This run uses the IHP SG13G2 PDK with a modified .lib file. The gates' delay, capacitance and power values were changed, so the results differ from those of the original IHP SG13G2. The other PDK files (.lef, .gds, wire RC) are unchanged.

`src/rtl/multicycle_control_fsm.sv`:
```
// multicycle_control_fsm: main control FSM of the multi-cycle RV32I core
// Sequences fetch/decode/execute/memory/writeback and counts fetched instructions.
// Ports:
//   clk, reset (async, active-high)
//   op, funct3, zero    : instruction opcode, branch sense, ALU zero flag
//   PCwrite, AdrSrc, MemWrite, IRWrite, RegWrite,
//   ResultSrc, ALUSrcA, ALUSrcB, ALUOp : datapath controls
//   state               : current state (debug)
//   instret             : instructions fetched since reset (wraps)
module multicycle_control_fsm #(
  parameter int STATE_W = 4,
  parameter int CNT_W   = 32
) (
  input  logic               clk,
  input  logic               reset,
  input  logic [6:0]         op,
  input  logic [2:0]         funct3,
  input  logic               zero,
  output logic               PCwrite,
  output logic               AdrSrc,
  output logic               MemWrite,
  output logic               IRWrite,
  output logic               RegWrite,
  output logic [1:0]         ResultSrc,
  output logic [1:0]         ALUSrcA,
  output logic [1:0]         ALUSrcB,
  output logic [1:0]         ALUOp,
  output logic [STATE_W-1:0] state,
  output logic [CNT_W-1:0]   instret
);
  typedef enum logic [STATE_W-1:0] {
    FETCH    = 0,
    DECODE   = 1,
    MEMADR   = 2,
    MEMREAD  = 3,
    MEMWB    = 4,
    MEMWRITE = 5,
    EXECUTER = 6,
    EXECUTEI = 7,
    ALUWB    = 8,
    JAL      = 9,
    BEQ      = 10
  } state_t;
  state_t cur, nxt;
  logic pc_update, branch;
  assign state = cur;
  always_ff @(posedge clk or posedge reset)
    if (reset) begin
      cur     <= FETCH;
      instret <= '0;
    end else begin
      cur <= nxt;
      if (cur == FETCH) instret <= instret + CNT_W'(1);
    end
  always_comb begin
    nxt       = FETCH;
    pc_update = 1'b0;
    branch    = 1'b0;
    AdrSrc    = 1'b0;
    MemWrite  = 1'b0;
    IRWrite   = 1'b0;
    RegWrite  = 1'b0;
    ResultSrc = 2'b00;
    ALUSrcA   = 2'b00;
    ALUSrcB   = 2'b00;
    ALUOp     = 2'b00;
    case (cur)
      FETCH: begin
        IRWrite   = 1'b1;
        ALUSrcB   = 2'b10;
        ResultSrc = 2'b10;
        pc_update = 1'b1;
        nxt       = DECODE;
      end
      DECODE: begin
        ALUSrcA = 2'b01;
        ALUSrcB = 2'b01;
        nxt = (op == 7'b0000011 || op == 7'b0100011) ? MEMADR :
              (op == 7'b0110011) ? EXECUTER :
              (op == 7'b0010011) ? EXECUTEI :
              (op == 7'b1101111) ? JAL :
              (op == 7'b1100011) ? BEQ : FETCH;
      end
      MEMADR: begin
        ALUSrcA = 2'b10;
        ALUSrcB = 2'b01;
        nxt     = (op == 7'b0000011) ? MEMREAD : MEMWRITE;
      end
      MEMREAD: begin
        AdrSrc = 1'b1;
        nxt    = MEMWB;
      end
      MEMWB: begin
        ResultSrc = 2'b01;
        RegWrite  = 1'b1;
      end
      MEMWRITE: begin
        AdrSrc   = 1'b1;
        MemWrite = 1'b1;
      end
      EXECUTER: begin
        ALUSrcA = 2'b10;
        ALUOp   = 2'b10;
        nxt     = ALUWB;
      end
      EXECUTEI: begin
        ALUSrcA = 2'b10;
        ALUSrcB = 2'b01;
        ALUOp   = 2'b10;
        nxt     = ALUWB;
      end
      ALUWB: RegWrite = 1'b1;
      JAL: begin
        ALUSrcA   = 2'b01;
        ALUSrcB   = 2'b10;
        pc_update = 1'b1;
        nxt       = ALUWB;
      end
      BEQ: begin
        ALUSrcA = 2'b10;
        ALUOp   = 2'b01;
        branch  = 1'b1;
      end
      default: ;
    endcase
    // funct3[0] inverts the sense so one state serves both beq and bne
    PCwrite = pc_update | (branch & (zero ^ funct3[0]));
  end
endmodule

```
`config.mk`:
```
export PLATFORM = ihp-sg13g2
export DESIGN_NAME = multicycle_control_fsm
export DESIGN_NICKNAME = d
export VERILOG_FILES = /design/src/rtl/multicycle_control_fsm.sv
export SDC_FILE = /design/constraint.sdc
export NUM_CORES = 1
export LEC_CHECK = 0
export ABC_AREA = 1
export BUFFER_PORTS_ARGS = -buffer_cell sg13g2_buf_2
export CAP_MARGIN = 0
export CORE_MARGIN = 20
export CORE_UTILIZATION = 30
export DETAILED_ROUTE_END_ITERATION = 7
export LIB_FILES = /design/modified/sg13g2_stdcell_typ_1p20V_25C.lib
export PLACE_DENSITY = 0.57
export SETUP_SLACK_MARGIN = 0.05
export SLEW_MARGIN = 5
export SYNTH_ARGS = -nofsm -noshare
export SYNTH_HDL_FRONTEND = slang
export SYNTH_SLANG_ARGS = --single-unit
```
`constraint.sdc`:
```
create_clock -name clk -period 1.3 [get_ports clk]
set_input_delay 0.325 -clock clk [delete_from_list [all_inputs] [get_ports clk]]
set_output_delay 0.325 -clock clk [all_outputs]
set_load 0.1 [all_outputs]
```
`ihp-sg13g2_excerpts/config.mk`:
```
# Excerpt of ihp-sg13g2/config.mk
# A value set with ?= is a default, which the design's own settings replace.
export DONT_USE_CELLS += \
sg13g2_lgcp_1 \
sg13g2_sighold \
sg13g2_slgcp_1 \
sg13g2_dfrbp_2
export IO_PLACER_V ?= Metal2
export IO_PLACER_H ?= Metal3
export CORE_MARGIN ?= 17.5
export PLACE_DENSITY ?= 0.65
export MIN_ROUTING_LAYER    ?= Metal2
export MAX_ROUTING_LAYER    ?= Metal5
```
`ihp-sg13g2_excerpts/tech.lef`:
```
# Excerpt of ihp-sg13g2/lef/sg13g2_tech.lef
LAYER Metal1
  TYPE ROUTING ;
  DIRECTION HORIZONTAL ;
  PITCH 0.42 ;
  WIDTH 0.16 ;
END Metal1
LAYER Metal2
  TYPE ROUTING ;
  DIRECTION VERTICAL ;
  PITCH 0.48 ;
  WIDTH 0.20 ;
END Metal2
LAYER Metal3
  TYPE ROUTING ;
  DIRECTION HORIZONTAL ;
  PITCH 0.42 ;
  WIDTH 0.20 ;
END Metal3
LAYER Metal4
  TYPE ROUTING ;
  DIRECTION VERTICAL ;
  PITCH 0.48 ;
  WIDTH 0.20 ;
END Metal4
LAYER Metal5
  TYPE ROUTING ;
  DIRECTION HORIZONTAL ;
  PITCH 0.42 ;
  WIDTH 0.20 ;
END Metal5
# Excerpt of ihp-sg13g2/lef/sg13g2_stdcell.lef
SITE CoreSite
  CLASS CORE ;
  SIZE 0.48 BY 3.78 ;
END CoreSite
```
`ihp-sg13g2_excerpts/setRC.tcl`:
```
# Excerpt of ihp-sg13g2/setRC.tcl
# Resistance in kohm and capacitance in pF, per um of wire. Final timing uses extracted values instead.
set_layer_rc -layer Metal2 -resistance 2.53519E-03 -capacitance 1.69121E-04
set_layer_rc -layer Metal3 -resistance 1.54329E-03 -capacitance 1.82832E-04
set_layer_rc -layer Metal4 -resistance 6.31424E-04 -capacitance 1.66454E-04
set_layer_rc -layer Metal5 -resistance 6.84051E-04 -capacitance 8.57431E-05
set_wire_rc -signal -resistance 2.07259E-03 -capacitance 1.73072E-04
set_wire_rc -clock -resistance 2.48603E-03 -capacitance 1.44812E-04
```
`ihp-sg13g2_excerpts/modified/cells.lib`:
```
/* Modified .lib (not the original IHP SG13G2 values) */
/* Excerpt of the modified library that the flow read. It holds, for a selection of cell families,
   the type with the most total area after synthesis of the first run. Some cells of the worst setup
   path after layout of the first run are included. Some of that path's arcs have their delay table,
   with only the index points near the path's slews and loads. Of an arc's conditions, only those
   that set its delay on the path are kept. The other tables are samples, cut to their first index
   points. Everything else is left out. */
/* /design/modified/sg13g2_stdcell_typ_1p20V_25C.lib (modified) */
library (sg13g2_stdcell_typ_1p20V_25C) {
  delay_model : table_lookup;
  capacitive_load_unit (1,pf);
  leakage_power_unit : "1pW";
  time_unit : "1ns";
  voltage_unit : "1V";
  nom_voltage : 1.2;
  power_lut_template (POWER_7x7ds1) {
    variable_1 : input_transition_time;
    variable_2 : total_output_net_capacitance;
  }
  lu_table_template (TIMING_DELAY_7x7ds1) {
    variable_1 : input_net_transition;
    variable_2 : total_output_net_capacitance;
  }
  power_lut_template (passive_POWER_7x1ds1) {
    variable_1 : input_transition_time;
  }
  cell (sg13g2_a21o_1) {
    area : 12.7008;
    cell_leakage_power : 145.632;
    pin (X) {
      direction : "output";
      function : "((A1*A2)+B1)";
      max_capacitance : 0.3;
      timing () {
        related_pin : "B1";
        timing_sense : positive_unate;
        timing_type : combinational;
        when : "(A1 * !A2)";
        cell_rise (TIMING_DELAY_7x7ds1) {
          index_1 ("0.0186, 0.0966");
          index_2 ("0.001, 0.0234, 0.039");
          values ( \
            "0.0592412, 0.133484, 0.181948", \
            "0.0973824, 0.173373, 0.221988" \
          );
        }
      }
    }
    pin (A1) {
      direction : "input";
      capacitance : 0.00266323;
    }
    pin (A2) {
      direction : "input";
      capacitance : 0.00275119;
    }
    pin (B1) {
      direction : "input";
      capacitance : 0.002579;
    }
  }
  cell (sg13g2_buf_2) {
    area : 9.072;
    cell_leakage_power : 143.421;
    pin (X) {
      direction : "output";
      function : "A";
      max_capacitance : 0.6;
      timing () {
        related_pin : "A";
        timing_sense : positive_unate;
        timing_type : combinational;
        cell_rise (TIMING_DELAY_7x7ds1) {
          index_1 ("0.0186, 0.0966");
          index_2 ("0.001, 0.0468");
          values ( \
            "0.0549469, 0.123678", \
            "0.0916382, 0.161429" \
          );
        }
      }
    }
    pin (A) {
      direction : "input";
      capacitance : 0.0031693;
    }
  }
  cell (sg13g2_buf_8) {
    area : 23.5872;
    pin (X) {
      direction : "output";
      function : "A";
      max_capacitance : 2.4;
      timing () {
        related_pin : "A";
        timing_sense : positive_unate;
        timing_type : combinational;
        cell_rise (TIMING_DELAY_7x7ds1) {
          index_1 ("0.0186, 0.0966");
          index_2 ("0.001, 0.1872");
          values ( \
            "0.054753, 0.126137", \
            "0.0918049, 0.164341" \
          );
        }
      }
    }
    pin (A) {
      direction : "input";
      capacitance : 0.0103646;
    }
  }
  cell (sg13g2_dfrbpq_1) {
    area : 48.9888;
    cell_leakage_power : 643.25;
    pin (Q) {
      direction : "output";
      function : "IQ";
      max_capacitance : 0.3;
    }
    pin (CLK) {
      direction : "input";
      capacitance : 0.00351749;
      internal_power () {
        rise_power (passive_POWER_7x1ds1) {
          index_1 ("0.0186, 0.0966, 0.174");
          values ( \
            "0.0112677, 0.0108737, 0.0109006" \
          );
        }
      }
    }
    pin (D) {
      direction : "input";
      capacitance : 0.00180292;
    }
    pin (RESET_B) {
      direction : "input";
      capacitance : 0.00646006;
    }
    ff (IQ,IQN) {
      clear : "RESET_B'";
      clocked_on : "CLK";
      next_state : "D";
    }
  }
  cell (sg13g2_dfrbpq_2) {
    area : 50.8032;
    pin (Q) {
      direction : "output";
      function : "IQ";
      max_capacitance : 0.6;
      timing () {
        related_pin : "CLK";
        timing_sense : non_unate;
        timing_type : rising_edge;
        cell_rise (TIMING_DELAY_7x7ds1) {
          index_1 ("0.0186, 0.0966, 0.174");
          index_2 ("0.001, 0.0468");
          values ( \
            "0.162455, 0.232068", \
            "0.198877, 0.268481", \
            "0.223794, 0.293382" \
          );
        }
      }
    }
    pin (CLK) {
      direction : "input";
      capacitance : 0.00352941;
    }
    pin (D) {
      direction : "input";
      capacitance : 0.00180757;
    }
    pin (RESET_B) {
      direction : "input";
      capacitance : 0.00651601;
    }
    ff (IQ,IQN) {
      clear : "RESET_B'";
      clocked_on : "CLK";
      next_state : "D";
    }
  }
  cell (sg13g2_inv_1) {
    area : 5.4432;
    cell_leakage_power : 42.2121;
    pin (Y) {
      direction : "output";
      function : "!(A)";
      max_capacitance : 0.3;
      timing () {
        related_pin : "A";
        timing_sense : negative_unate;
        timing_type : combinational;
        cell_rise (TIMING_DELAY_7x7ds1) {
          index_1 ("0.0186, 0.0966");
          index_2 ("0.001, 0.0234, 0.039");
          values ( \
            "0.0135727, 0.056032, 0.0845704", \
            "0.02629, 0.0840701, 0.113746" \
          );
        }
      }
      internal_power () {
        related_pin : "A";
        rise_power (POWER_7x7ds1) {
          index_1 ("0.0186, 0.0966");
          index_2 ("0.001, 0.0234");
          values ( \
            "0.0019587, 0.00251876", \
            "0.00195812, 0.002207" \
          );
        }
      }
    }
    pin (A) {
      direction : "input";
      capacitance : 0.00283878;
    }
  }
  cell (sg13g2_nand2_1) {
    area : 7.2576;
    cell_leakage_power : 55.247;
    pin (Y) {
      direction : "output";
      function : "!(A*B)";
      max_capacitance : 0.3;
      internal_power () {
        related_pin : "B";
        rise_power (POWER_7x7ds1) {
          index_1 ("0.0186, 0.0966");
          index_2 ("0.001, 0.0234, 0.039");
          values ( \
            "0.00220587, 0.00237271, 0.0023448", \
            "0.00203336, 0.00221878, 0.00222465" \
          );
        }
      }
    }
    pin (A) {
      direction : "input";
      capacitance : 0.00294365;
    }
    pin (B) {
      direction : "input";
      capacitance : 0.00303768;
    }
  }
  cell (sg13g2_nand2_2) {
    area : 10.8864;
    pin (Y) {
      direction : "output";
      function : "!(A*B)";
      max_capacitance : 0.6;
      timing () {
        related_pin : "A";
        timing_sense : negative_unate;
        timing_type : combinational;
        cell_fall (TIMING_DELAY_7x7ds1) {
          index_1 ("0.0186, 0.0966");
          index_2 ("0.001, 0.0468");
          values ( \
            "0.0166554, 0.0770922", \
            "0.0291985, 0.101931" \
          );
        }
      }
    }
    pin (A) {
      direction : "input";
      capacitance : 0.00570345;
    }
    pin (B) {
      direction : "input";
      capacitance : 0.00582739;
    }
  }
  cell (sg13g2_o21ai_1) {
    area : 9.072;
    cell_leakage_power : 119.042;
    pin (Y) {
      direction : "output";
      function : "!((A1+A2)*B1)";
      max_capacitance : 0.3;
      timing () {
        related_pin : "A1";
        timing_sense : negative_unate;
        timing_type : combinational;
        cell_rise (TIMING_DELAY_7x7ds1) {
          index_1 ("0.0186, 0.0966");
          index_2 ("0.001, 0.0234, 0.039");
          values ( \
            "0.0494627, 0.165484, 0.244928", \
            "0.0705577, 0.189464, 0.269117" \
          );
        }
      }
    }
    pin (A1) {
      direction : "input";
      capacitance : 0.00492246;
    }
    pin (A2) {
      direction : "input";
      capacitance : 0.00487728;
    }
    pin (B1) {
      direction : "input";
      capacitance : 0.00468606;
    }
  }
  cell (sg13g2_or3_1) {
    area : 12.7008;
    cell_leakage_power : 102.415;
    pin (X) {
      direction : "output";
      function : "(A+B+C)";
      max_capacitance : 0.3;
      timing () {
        related_pin : "A";
        timing_sense : positive_unate;
        timing_type : combinational;
        cell_rise (TIMING_DELAY_7x7ds1) {
          index_1 ("0.0186, 0.0966, 0.174");
          index_2 ("0.001, 0.0234");
          values ( \
            "0.0619741, 0.126909", \
            "0.101224, 0.166538", \
            "0.127909, 0.194271" \
          );
        }
      }
    }
    pin (A) {
      direction : "input";
      capacitance : 0.00329467;
    }
    pin (B) {
      direction : "input";
      capacitance : 0.00321009;
    }
    pin (C) {
      direction : "input";
      capacitance : 0.00305191;
    }
  }
  cell (sg13g2_xnor2_1) {
    area : 14.5152;
    cell_leakage_power : 225.93;
    pin (Y) {
      direction : "output";
      function : "!(A^B)";
      max_capacitance : 0.3;
      timing () {
        related_pin : "A";
        timing_sense : non_unate;
        timing_type : combinational;
        cell_rise (TIMING_DELAY_7x7ds1) {
          index_1 ("0.0186, 0.0966, 0.174");
          index_2 ("0.001, 0.0234");
          values ( \
            "0.055484, 0.190143", \
            "0.0835766, 0.222955", \
            "0.101028, 0.251294" \
          );
        }
      }
    }
    pin (A) {
      direction : "input";
      capacitance : 0.00618397;
    }
    pin (B) {
      direction : "input";
      capacitance : 0.00559714;
    }
  }
}
```
# results with the modified .lib
# Cells and area after synthesis of the first run, for the excerpt's cell types
synth_cell_usage:
  columns: ["cell_type", "count", "area_um2"]
  rows:
  - ["dfrbpq_1", 36, 1763.6]
  - ["nand2_1", 43, 312.1]
  - ["inv_1", 54, 293.9]
  - ["xnor2_1", 19, 275.8]
  - ["nand2_2", 6, 65.3]
  - ["o21ai_1", 7, 63.5]
  - ["a21o_1", 3, 38.1]
  - ["or3_1", 1, 12.7]
  - ["buf_2", 1, 9.1]
  - ["other types (8)", 63, 627.8]
  - ["all cells", 233, 3461.9]

# Slew, load and delay along the final worst setup path of the first run
# With extracted wires. A load is pins plus wire; the timer also models wire resistance, so a delay can differ from the table's value at that load.
layout_path_start:
  path_kind: "register to output"
  launch_clock_arrival_ns: 0.2339
layout_path_arcs:
  columns: ["cell_type", "arc", "edge_in_out", "input_wire_delay_ns", "input_transition_ns", "load_cap_pF", "arc_delay_ns", "out_arrival_ns"]
  rows:
  - ["dfrbpq_2", "CLK->Q", "rise->rise", 0.0000, 0.0438, 0.0196, 0.2024, 0.4362]
  - ["buf_2", "A->X", "rise->rise", 0.0001, 0.0505, 0.0112, 0.0854, 0.5217]
  - ["nand2_2", "A->Y", "rise->fall", 0.0001, 0.0341, 0.0082, 0.0290, 0.5508]
  - ["o21ai_1", "A1->Y", "fall->rise", 0.0001, 0.0249, 0.0094, 0.0945, 0.6454]
  - ["a21o_1", "B1->X", "rise->rise", 0.0001, 0.0934, 0.0130, 0.1365, 0.7820]
  - ["buf_8", "A->X", "rise->rise", 0.0002, 0.0733, 0.1047, 0.1198, 0.9019]
layout_capture:
  t_arrival_ns: 0.9037
  t_required_ns: 0.9750
  path_slack_ns: 0.0713

# results with the modified .lib
==> impl_metrics.env, run 1 <==
export IMPL_grt_pass1_wl_um=10100
export IMPL_dieArea_um2=21700
export IMPL_cp_slowest_cell="dfrbpq_2"
export IMPL_metal4_length_um=13
export IMPL_start_util_pct=31.7
export IMPL_ys_seq_area_share_pct=50.9
export IMPL_areaGrowthSynthToFinish_pct=27.6
export IMPL_grt_max_degree=9
export IMPL_p_sw_mw=1.52
export IMPL_slew_violations=0
export IMPL_critPathKind="reg -> out"
export IMPL_drt_iter0_markers=54
export IMPL_hpwl_um=5350
export IMPL_worstMarginPinSlew_ps=252
export IMPL_crit_required_ps=980
export IMPL_grt_overflow=0
export IMPL_cts_buffer_depth=2
export IMPL_max_stage_delay_ps=200
export IMPL_place_gp_congestion=0.581
export IMPL_portBuffers=59
export IMPL_synthDistinctLibCells=17
export IMPL_crit_chain="buf_2 -> nand2_2 -> o21ai_1 -> a21o_1 -> buf_8"
export IMPL_synth_most_common_cell="inv_1"
export IMPL_cts_buffers=9
export IMPL_clock_latency_ps=240
export IMPL_r2r_slack_ps=250
export IMPL_die_y_um=147
export IMPL_drc=0
export IMPL_fin_setup_tns_ps=0
export IMPL_post_route_min_period_ps=1230
export IMPL_synth_common_cells="inv_1 (54), nand2_1 (43), dfrbpq_1 (36)"
export IMPL_first_pass_iters=4
export IMPL_cp_max_fo=3
export IMPL_p_sw_share_pct=35.0
export IMPL_synthesis_area_um2=3460
export IMPL_cts_root_buffer="buf_4"
export IMPL_critPathCaptureType="primary output"
export IMPL_critPathCapture="ALUSrcA[1]"
export IMPL_fin_crit_sh_pct=94.5
export IMPL_worstSetupStartpointType="register"
export IMPL_wl_per_cell_um=21.3
export IMPL_p_comb_share_pct=39.9
export IMPL_synth_top_area_share_pct=50.9
export IMPL_outcome="completed"
export IMPL_cp_arrival_ps=900
export IMPL_rsz0062_at_grt="yes"
export IMPL_crit_start="state[0]"
export IMPL_powerDensity_nw_per_um2=985
export IMPL_drv_cap=0
export IMPL_die_w_um=147
export IMPL_synth_largest_area_cell="dfrbpq_1"
export IMPL_num_antenna_cells=0
export IMPL_clock_power_share_pct=18.6
export IMPL_r2r_start="instret[0]"
export IMPL_tap_cells=0
export IMPL_vias=1560
export IMPL_coreArea_um2=10900
export IMPL_syn_area_per_cell_um2=14.9
export IMPL_clock_sinks=36
export IMPL_viasPerCell=4.91
export IMPL_ys_flop_type="dfrbpq_1"
export IMPL_r2r_cells=14
export IMPL_hp_class="in -> reg"
export IMPL_crit_family="compound AO/OA/AOI/OAI gates"
export IMPL_synth_fp_nets=246
export IMPL_worstSetupPathDepth=5
export IMPL_fanout_violations=0
export IMPL_power_leakage_nw=503
export IMPL_wl_um=6770
export IMPL_ctsHtreeMaxLevel=3
export IMPL_metal2_length_um=3590
export IMPL_antenna_left=0
export IMPL_fin_hold_ws_ps=238
export IMPL_ys_warn_count=1
export IMPL_max_vdd_ir_drop_uv=8210
export IMPL_max_freq_mhz=814
export IMPL_max_slew_margin_rel_pct=90.0
export IMPL_timing_rr_end="instret[29]"
export IMPL_post_route_cells_drive_above_1_share_pct=33.3
export IMPL_power_internal_mw=2.83
export IMPL_setup_violations=0
export IMPL_rows=27
export IMPL_path_clk_slew_ps=40
export IMPL_crit_buf_inv=2
export IMPL_netlist_instances=233
export IMPL_ys_top_cells_by_area="dfrbpq_1 (51%), nand2_1 (9.0%), inv_1 (8.5%), xnor2_1 (8.0%), nand3_1 (5.2%)"
export IMPL_seq_power_share_pct=41.5
export IMPL_grt_pass1_vias=1614
export IMPL_nNetsFinal=329
export IMPL_grtUsageTotal_pct=4.36
export IMPL_routed_wl_metal3_um=3170
export IMPL_antenna_found_initial=0
export IMPL_ios=62
export IMPL_total_power_mw=4.35
export IMPL_postCtsHoldBufs=0
export IMPL_skew_ps=5.74
export IMPL_hold_violations=0
export IMPL_utilization_pct=40.4
export IMPL_cts_tree="done"
export IMPL_ys_ff_latch=36
export IMPL_nFillCells=724
cells by family after synthesis:
logic type / count (synthesis) / share of synthesized area (%)
buffers and inverters: 65 / 10.8
AOI/OAI and AO/OA: 10 / 2.94
DFF: 36 / 50.9
xor gates and xnor gates: 26 / 10.9
and+or+nand+nor: 96 / 24.4
metrics by stage:
step	cells	setup WS (ps)	area, um2
3_5_place_dp	298	154	4120
5_1_grt	318	-2.46	4420
3_3_place_gp	298	154	4120
2_1_floorplan	233	-47.4	3520
6_report	318	71.3	4420
4_1_cts	311	34.8	4330
final cells by class:
cell class	instances	area, um2	area share (%)
Sequential cell	36	1770	40.1
Multi-Input combinational cell	132	1350	30.5
Timing Repair Buffer	74	744	16.8
Inverter	63	390	8.83
Clock buffer	13	167	3.78
worst min-delay path by stage:
stage,end,from,cells past startpoint
after floorplan,state[0],op[5],1
after CTS,state[0],op[5],2
after global routing,state[0],op[5],2
after detailed placement,instret[26],instret[26],2
final,state[0],op[5],2
after global placement,instret[26],instret[26],2
power groups by stage:
stage / clock network [mW] / logic, mW / registers (mW)
floorplan: 0 / 0.769 / 2.21
global placement: 0 / 1.56 / 1.83
detailed placement: 0 / 1.56 / 1.83
CTS: 0.837 / 1.63 / 1.81
global route: 0.882 / 1.81 / 1.81
finish: 0.810 / 1.74 / 1.80
cell usage in the layout (no fill, tap or decap):
| master | n |
|---|---|
| nand4_1 | 11 |
| dfrbpq_1 | 32 |
| nand2_2 | 12 |
| inv_4 | 3 |
| or3_1 | 1 |
| buf_1 | 13 |
| o21ai_1 | 7 |
| buf_4 | 12 |
| buf_16 | 1 |
| a21o_1 | 2 |
| nand2b_1 | 11 |
| dfrbpq_2 | 4 |
| inv_1 | 49 |
| nand3b_1 | 3 |
| inv_8 | 1 |
| xnor2_1 | 19 |
| buf_8 | 3 |
| nand2b_2 | 1 |
| a21o_2 | 1 |
| nand3_1 | 20 |
| xor2_1 | 7 |
| buf_2 | 58 |
| inv_2 | 10 |
| nand2_1 | 37 |
state kept, by name, indices dropped and copies added, names as in the netlist:
register  cells
state         4
instret      32
repair_timing:
action                     4_1_cts  5_1_grt
setup endpoints to repair        4        6
setup buffers                    0        7
gates resized for setup          6       10
gates cloned                     0        0
pin swaps                        0        1
layer usage:
metal | GRT usage, % | vias up | part of all wire [%]
Metal4 | 0 | 0 | 0.19
Metal3 | 7.46 | 6 | 47
Metal1 | - | 905 | -
Metal2 | 10.3 | 649 | 53
Metal5 | 0 | - | 0
No activity file was read; power rests on OpenSTA's default activity.
==> inputs of run 2 (changes only) <==
--- a/config.mk
+++ b/config.mk
@@ -9,10 +9,10 @@
 export BUFFER_PORTS_ARGS = -buffer_cell sg13g2_buf_2
 export CAP_MARGIN = 0
 export CORE_MARGIN = 20
-export CORE_UTILIZATION = 30
+export CORE_UTILIZATION = 52
 export DETAILED_ROUTE_END_ITERATION = 7
 export LIB_FILES = /design/modified/sg13g2_stdcell_typ_1p20V_25C.lib
-export PLACE_DENSITY = 0.57
+export PLACE_DENSITY = 0.87
 export SETUP_SLACK_MARGIN = 0.05
 export SLEW_MARGIN = 5
 export SYNTH_ARGS = -nofsm -noshare
# results with the modified .lib
==> run 2 against run 1 <==
Clock power rose by 3.0%. Global-route usage increased by 1.9 points. Core utilization up 30 points. Worst setup slack gained 34 ps.
==> impl_metrics.env, run 2 (synthesized netlist as in run 1, its figures left out) <==
export IMPL_cp_slowest_cell="dfrbpq_2"
export IMPL_grt_overflow=0
export IMPL_clock_sinks=36
export IMPL_powerDensity_nw_per_um2=964
export IMPL_hp_class="in -> reg"
export IMPL_drt_iter0_markers=51
export IMPL_cts_buffers=9
export IMPL_crit_family="buffers and inverters"
export IMPL_rows=20
export IMPL_path_clk_slew_ps=40
export IMPL_ctsHtreeMaxLevel=3
export IMPL_grt_pass1_vias=1662
export IMPL_largest_register_ffs=32
export IMPL_dp_cells=298
export IMPL_ios=62
export IMPL_worstSetupStartpointType="register"
export IMPL_cp_arrival_ps=870
export IMPL_die_w_um=122
export IMPL_num_antenna_cells=0
export IMPL_max_slew_margin_rel_pct=89.9
export IMPL_die_y_um=122
export IMPL_wl_per_cell_um=19.9
export IMPL_portBuffers=59
export IMPL_fin_hold_ws_ps=266
export IMPL_max_stage_delay_ps=190
export IMPL_nNetsFinal=323
export IMPL_cp_max_fo=4
export IMPL_grt_max_degree=9
export IMPL_max_freq_mhz=837
export IMPL_antenna_found_initial=0
export IMPL_final_cells=315
export IMPL_slew_violations=0
export IMPL_cts_tree="done"
export IMPL_postCtsHoldBufs=0
export IMPL_first_pass_iters=4
export IMPL_tap_cells=0
export IMPL_vias=1580
export IMPL_areaGrowthSynthToFinish_pct=25.1
export IMPL_fanout_violations=0
export IMPL_post_route_cells_drive_above_1_share_pct=33.3
export IMPL_cts_root_buffer="buf_4"
export IMPL_worstMarginPinSlew_ps=253
export IMPL_crit_required_ps=980
export IMPL_rsz0062_at_grt="yes"
export IMPL_viasPerCell=5.02
export IMPL_post_route_min_period_ps=1190
export IMPL_clock_latency_ps=230
export IMPL_grtUsageTotal_pct=6.23
export IMPL_nFillCells=298
export IMPL_skew_ps=8.00
export IMPL_path_common_cell="nand2_2"
export IMPL_max_vdd_ir_drop_uv=8150
export IMPL_grt_pass1_wl_um=10000
export IMPL_crit_buf_inv=4
export IMPL_antenna_left=0
export IMPL_critPathKind="reg -> out"
export IMPL_drc=0
export IMPL_max_flop_register="instret"
export IMPL_crit_chain="inv_1 -> nand2_2 -> inv_2 -> nand2_2 -> inv_2 -> nand2_2 -> nand2_2 -> a21o_2 -> buf_8"
export IMPL_dieArea_um2=14800
export IMPL_place_gp_congestion=0.510
export IMPL_drv_cap=0
export IMPL_setup_violations=0
export IMPL_hpwl_um=5110
export IMPL_critPathCaptureType="primary output"
export IMPL_layout_common_cells="buf_2 (60), inv_1 (49), nand2_1 (38)"
export IMPL_outcome="completed"
export IMPL_cts_buffer_depth=2
export IMPL_start_util_pct=56.4
export IMPL_fin_crit_sh_pct=91.9
export IMPL_coreArea_um2=6130
export IMPL_hold_violations=0
export IMPL_layout_commonest_cell="buf_2"
export IMPL_total_power_mw=4.18
export IMPL_wl_um=6280
export IMPL_power_leakage_nw=156
## run 2: worst paths after layout
check | startpoint | endpoint | slack (ps) | cells after the start
hold reg to reg | instret[26] | instret[26] | 280 | 2
hold / removal | op[5] | state[0] | 270 | 2
min in group asynchronous | reset | instret[29] | 360 | 2
setup / recovery | state[2] | PCwrite | 110 | 9
max in group asynchronous | reset | instret[12] | 610 | 4
setup reg to reg | state[2] | instret[29] | 240 | 15
## run 2: area by class of cell
cell class	instances	area, um2	area share, %
Sequential cell	36	1770	40.9
Multi-Input combinational cell	132	1340	31.0
Inverter	63	379	8.76
Timing Repair Buffer	68	650	15.0
Clock buffer	16	189	4.36
## run 2: what timing repair did
| action | CTS | global route |
|---|---|---|
| endpoints found under the setup margin | 2 | 5 |
| resized for setup | 2 | 7 |
| setup buffers | 0 | 1 |
## run 2: per-stage QoR
step                      util (%)  setup slack, ps  TNS [ps]  instance area [um2]
final                         70.6              105         0                 4330
after detailed placement      66.6              149         0                 4080
after CTS                     69.9             36.8         0                 4280
after floorplan                  -            -47.4     -47.4                 3520
after global routing          70.6             43.3         0                 4330
after global placement        66.6              156         0                 4080
## run 2: per-layer routing
metal   wire, um  up-vias  global-route usage, %  share of wire (%)
Metal1         -      893                      -                  -
Metal3      2630       15                   9.49                 42
Metal5         0        -                      0                  0
Metal2      3600      672                   16.3                 57
Metal4        59        0                      0               0.94
## run 2: power by group
part	switching (mW)	internal, mW
Sequential	0.102	1.71
Combinational	1.07	0.464
Clock	0.296	0.538
Total	1.47	2.71
==> inputs of run 3 (changes only) <==
--- a/config.mk
+++ b/config.mk
@@ -12,7 +12,7 @@
 export CORE_UTILIZATION = 52
 export DETAILED_ROUTE_END_ITERATION = 7
 export LIB_FILES = /design/modified/sg13g2_stdcell_typ_1p20V_25C.lib
-export PLACE_DENSITY = 0.87
+export PLACE_DENSITY = 0.86
 export SETUP_SLACK_MARGIN = 0.05
 export SLEW_MARGIN = 5
 export SYNTH_ARGS = -nofsm -noshare
# results with the modified .lib
==> run 3 against run 2 <==
Global-route usage grew 0.15 points. Cell count grew 0.95%. Sequential power is essentially flat. Via count grew 0.82%. Wire length grew 2.6%. Clock power grew 1%. Combinational power grew 9%. Hold slack lost 16 ps. Die area is the same. Critical path type unchanged. Largest cell class unchanged. Highest routed layer unchanged.
==> impl_metrics.env, run 3 (synthesized netlist as in run 1, its figures left out) <==
export IMPL_portBuffers=59
export IMPL_grtUsageTotal_pct=6.38
export IMPL_rows=20
export IMPL_antenna_left=0
export IMPL_ios=62
export IMPL_setup_violations=0
export IMPL_max_vdd_ir_drop_uv=13700
export IMPL_layout_common_cells="buf_2 (58), inv_1 (47), nand2_1 (38)"
export IMPL_cts_buffer_depth=2
export IMPL_place_gp_congestion=0.508
export IMPL_r2r_cells=14
export IMPL_fin_crit_sh_pct=91.6
export IMPL_hold_violations=0
export IMPL_post_route_cells_drive_above_1_share_pct=33.3
export IMPL_tap_cells=0
export IMPL_outcome="completed"
export IMPL_num_antenna_cells=0
export IMPL_power_leakage_nw=151
export IMPL_nNetsFinal=326
export IMPL_layout_commonest_cell="buf_2"
export IMPL_postCtsHoldBufs=0
export IMPL_max_slew_margin_rel_pct=89.3
export IMPL_post_route_min_period_ps=1190
export IMPL_wl_um=6450
export IMPL_hpwl_um=5090
export IMPL_hp_class="in -> reg"
export IMPL_clock_latency_ps=230
export IMPL_crit_required_ps=980
export IMPL_die_y_um=122
export IMPL_max_flop_register="instret"
export IMPL_grt_overflow=0
export IMPL_largest_register_ffs=32
export IMPL_utilization_pct=71.7
export IMPL_worstMarginPinSlew_ps=268
export IMPL_r2r_slack_ps=250
export IMPL_die_w_um=122
export IMPL_wl_per_cell_um=20.3
export IMPL_critPathKind="reg -> out"
export IMPL_dieArea_um2=14800
export IMPL_grt_pass1_vias=1654
export IMPL_antenna_found_initial=0
export IMPL_drt_iter0_markers=66
export IMPL_skew_ps=5.46
export IMPL_fin_setup_tns_ps=0
export IMPL_cts_tree="done"
export IMPL_max_freq_mhz=840
export IMPL_r2r_start="instret[0]"
export IMPL_whs_endpoint="state[0]"
export IMPL_viasPerCell=5.01
export IMPL_critPathCaptureType="primary output"
export IMPL_slew_violations=0
export IMPL_whs_path_depth=2
export IMPL_fanout_violations=0
export IMPL_path_clk_slew_ps=40
export IMPL_powerDensity_nw_per_um2=983
export IMPL_drv_cap=0
export IMPL_grt_max_degree=9
export IMPL_drc=0
export IMPL_start_util_pct=56.4
export IMPL_hp_start="op[5]"
export IMPL_cts_buffers=9
export IMPL_ctsHtreeMaxLevel=3
export IMPL_cp_max_fo=4
export IMPL_timing_rr_end="instret[29]"
export IMPL_cts_root_buffer="buf_4"
export IMPL_worstSetupStartpointType="register"
export IMPL_rsz0062_at_grt="no"
export IMPL_coreArea_um2=6130
export IMPL_first_pass_iters=4
export IMPL_areaGrowthSynthToFinish_pct=27.1
export IMPL_vias=1593
export IMPL_grt_pass1_wl_um=10100
export IMPL_cp_arrival_ps=870
export IMPL_clock_sinks=36
[run 3: cell count changes in the layout (fill, tap and decap cells not counted)]
cell	previous run	this run
buf_1	10	14
buf_2	60	58
inv_1	49	47
inv_2	13	15
buf_16	0	1
buf_4	12	11
buf_8	2	3
[run 3: layout make-up]
type,count,area [um2]
flip-flops and latches,36,1770
fillers,294,1730
multi-input cells,132,1340
repair buffers,71,715
inverters,63,383
clock buffers,16,189
[run 3: how the worst max path moves through the flow]
stage | start | end | slack, ps | cells after the start
floorplan | state[1] | PCwrite | -50 | 8
global placement | zero | PCwrite | 160 | 4
detailed placement | zero | PCwrite | 150 | 4
CTS | state[0] | ALUSrcA[1] | 40 | 7
global route | state[0] | ALUSrcA[1] | 40 | 7
finish | state[1] | PCwrite | 110 | 9
[run 3: timing repair]
action	CTS	global route
resized for setup	7	9
setup buffers	0	4
pin swaps	0	1
endpoints found under the setup margin	4	5
[run 3: per-stage QoR]
step | cells | total power, mW | setup slack (ps) | hold slack, ps | instance area, um2
after detailed placement | 298 | 3.29 | 147 | 270 | 4080
final | 318 | 4.33 | 109 | 250 | 4400
after global routing | 318 | 4.48 | 39.2 | 239 | 4400
after global placement | 298 | 3.27 | 157 | 266 | 4080
after CTS | 314 | 4.21 | 39.1 | 238 | 4310
after floorplan | 233 | 2.98 | -47.4 | 394 | 3520
[run 3: report_power, final]
group | total [mW] | switching [mW] | internal (mW)
sequential | 1.80 | 0.0995 | 1.70
clock | 0.843 | 0.305 | 0.538
combinational | 1.68 | 1.10 | 0.583
total | 4.33 | 1.50 | 2.83
[run 3: metal layers]
layer   wire length [um]  GRT usage (%)  part of all wire, %  up-vias
Metal5                 0              0                    0        -
Metal4               118              0                  1.8        0
Metal3              2690           9.78                   42       19
Metal2              3640           16.5                   56      674
Metal1                 -              -                    -      900
[run 3: worst max-delay path, cell delays in order (launching register included)]
cell      delay, ps
dfrbpq_2        200
inv_2            40
nand2_2          20
inv_2            20
nand2_2          30
inv_8            10
nand2_2          20
nand2_2          30
a21o_2          150
buf_8           110
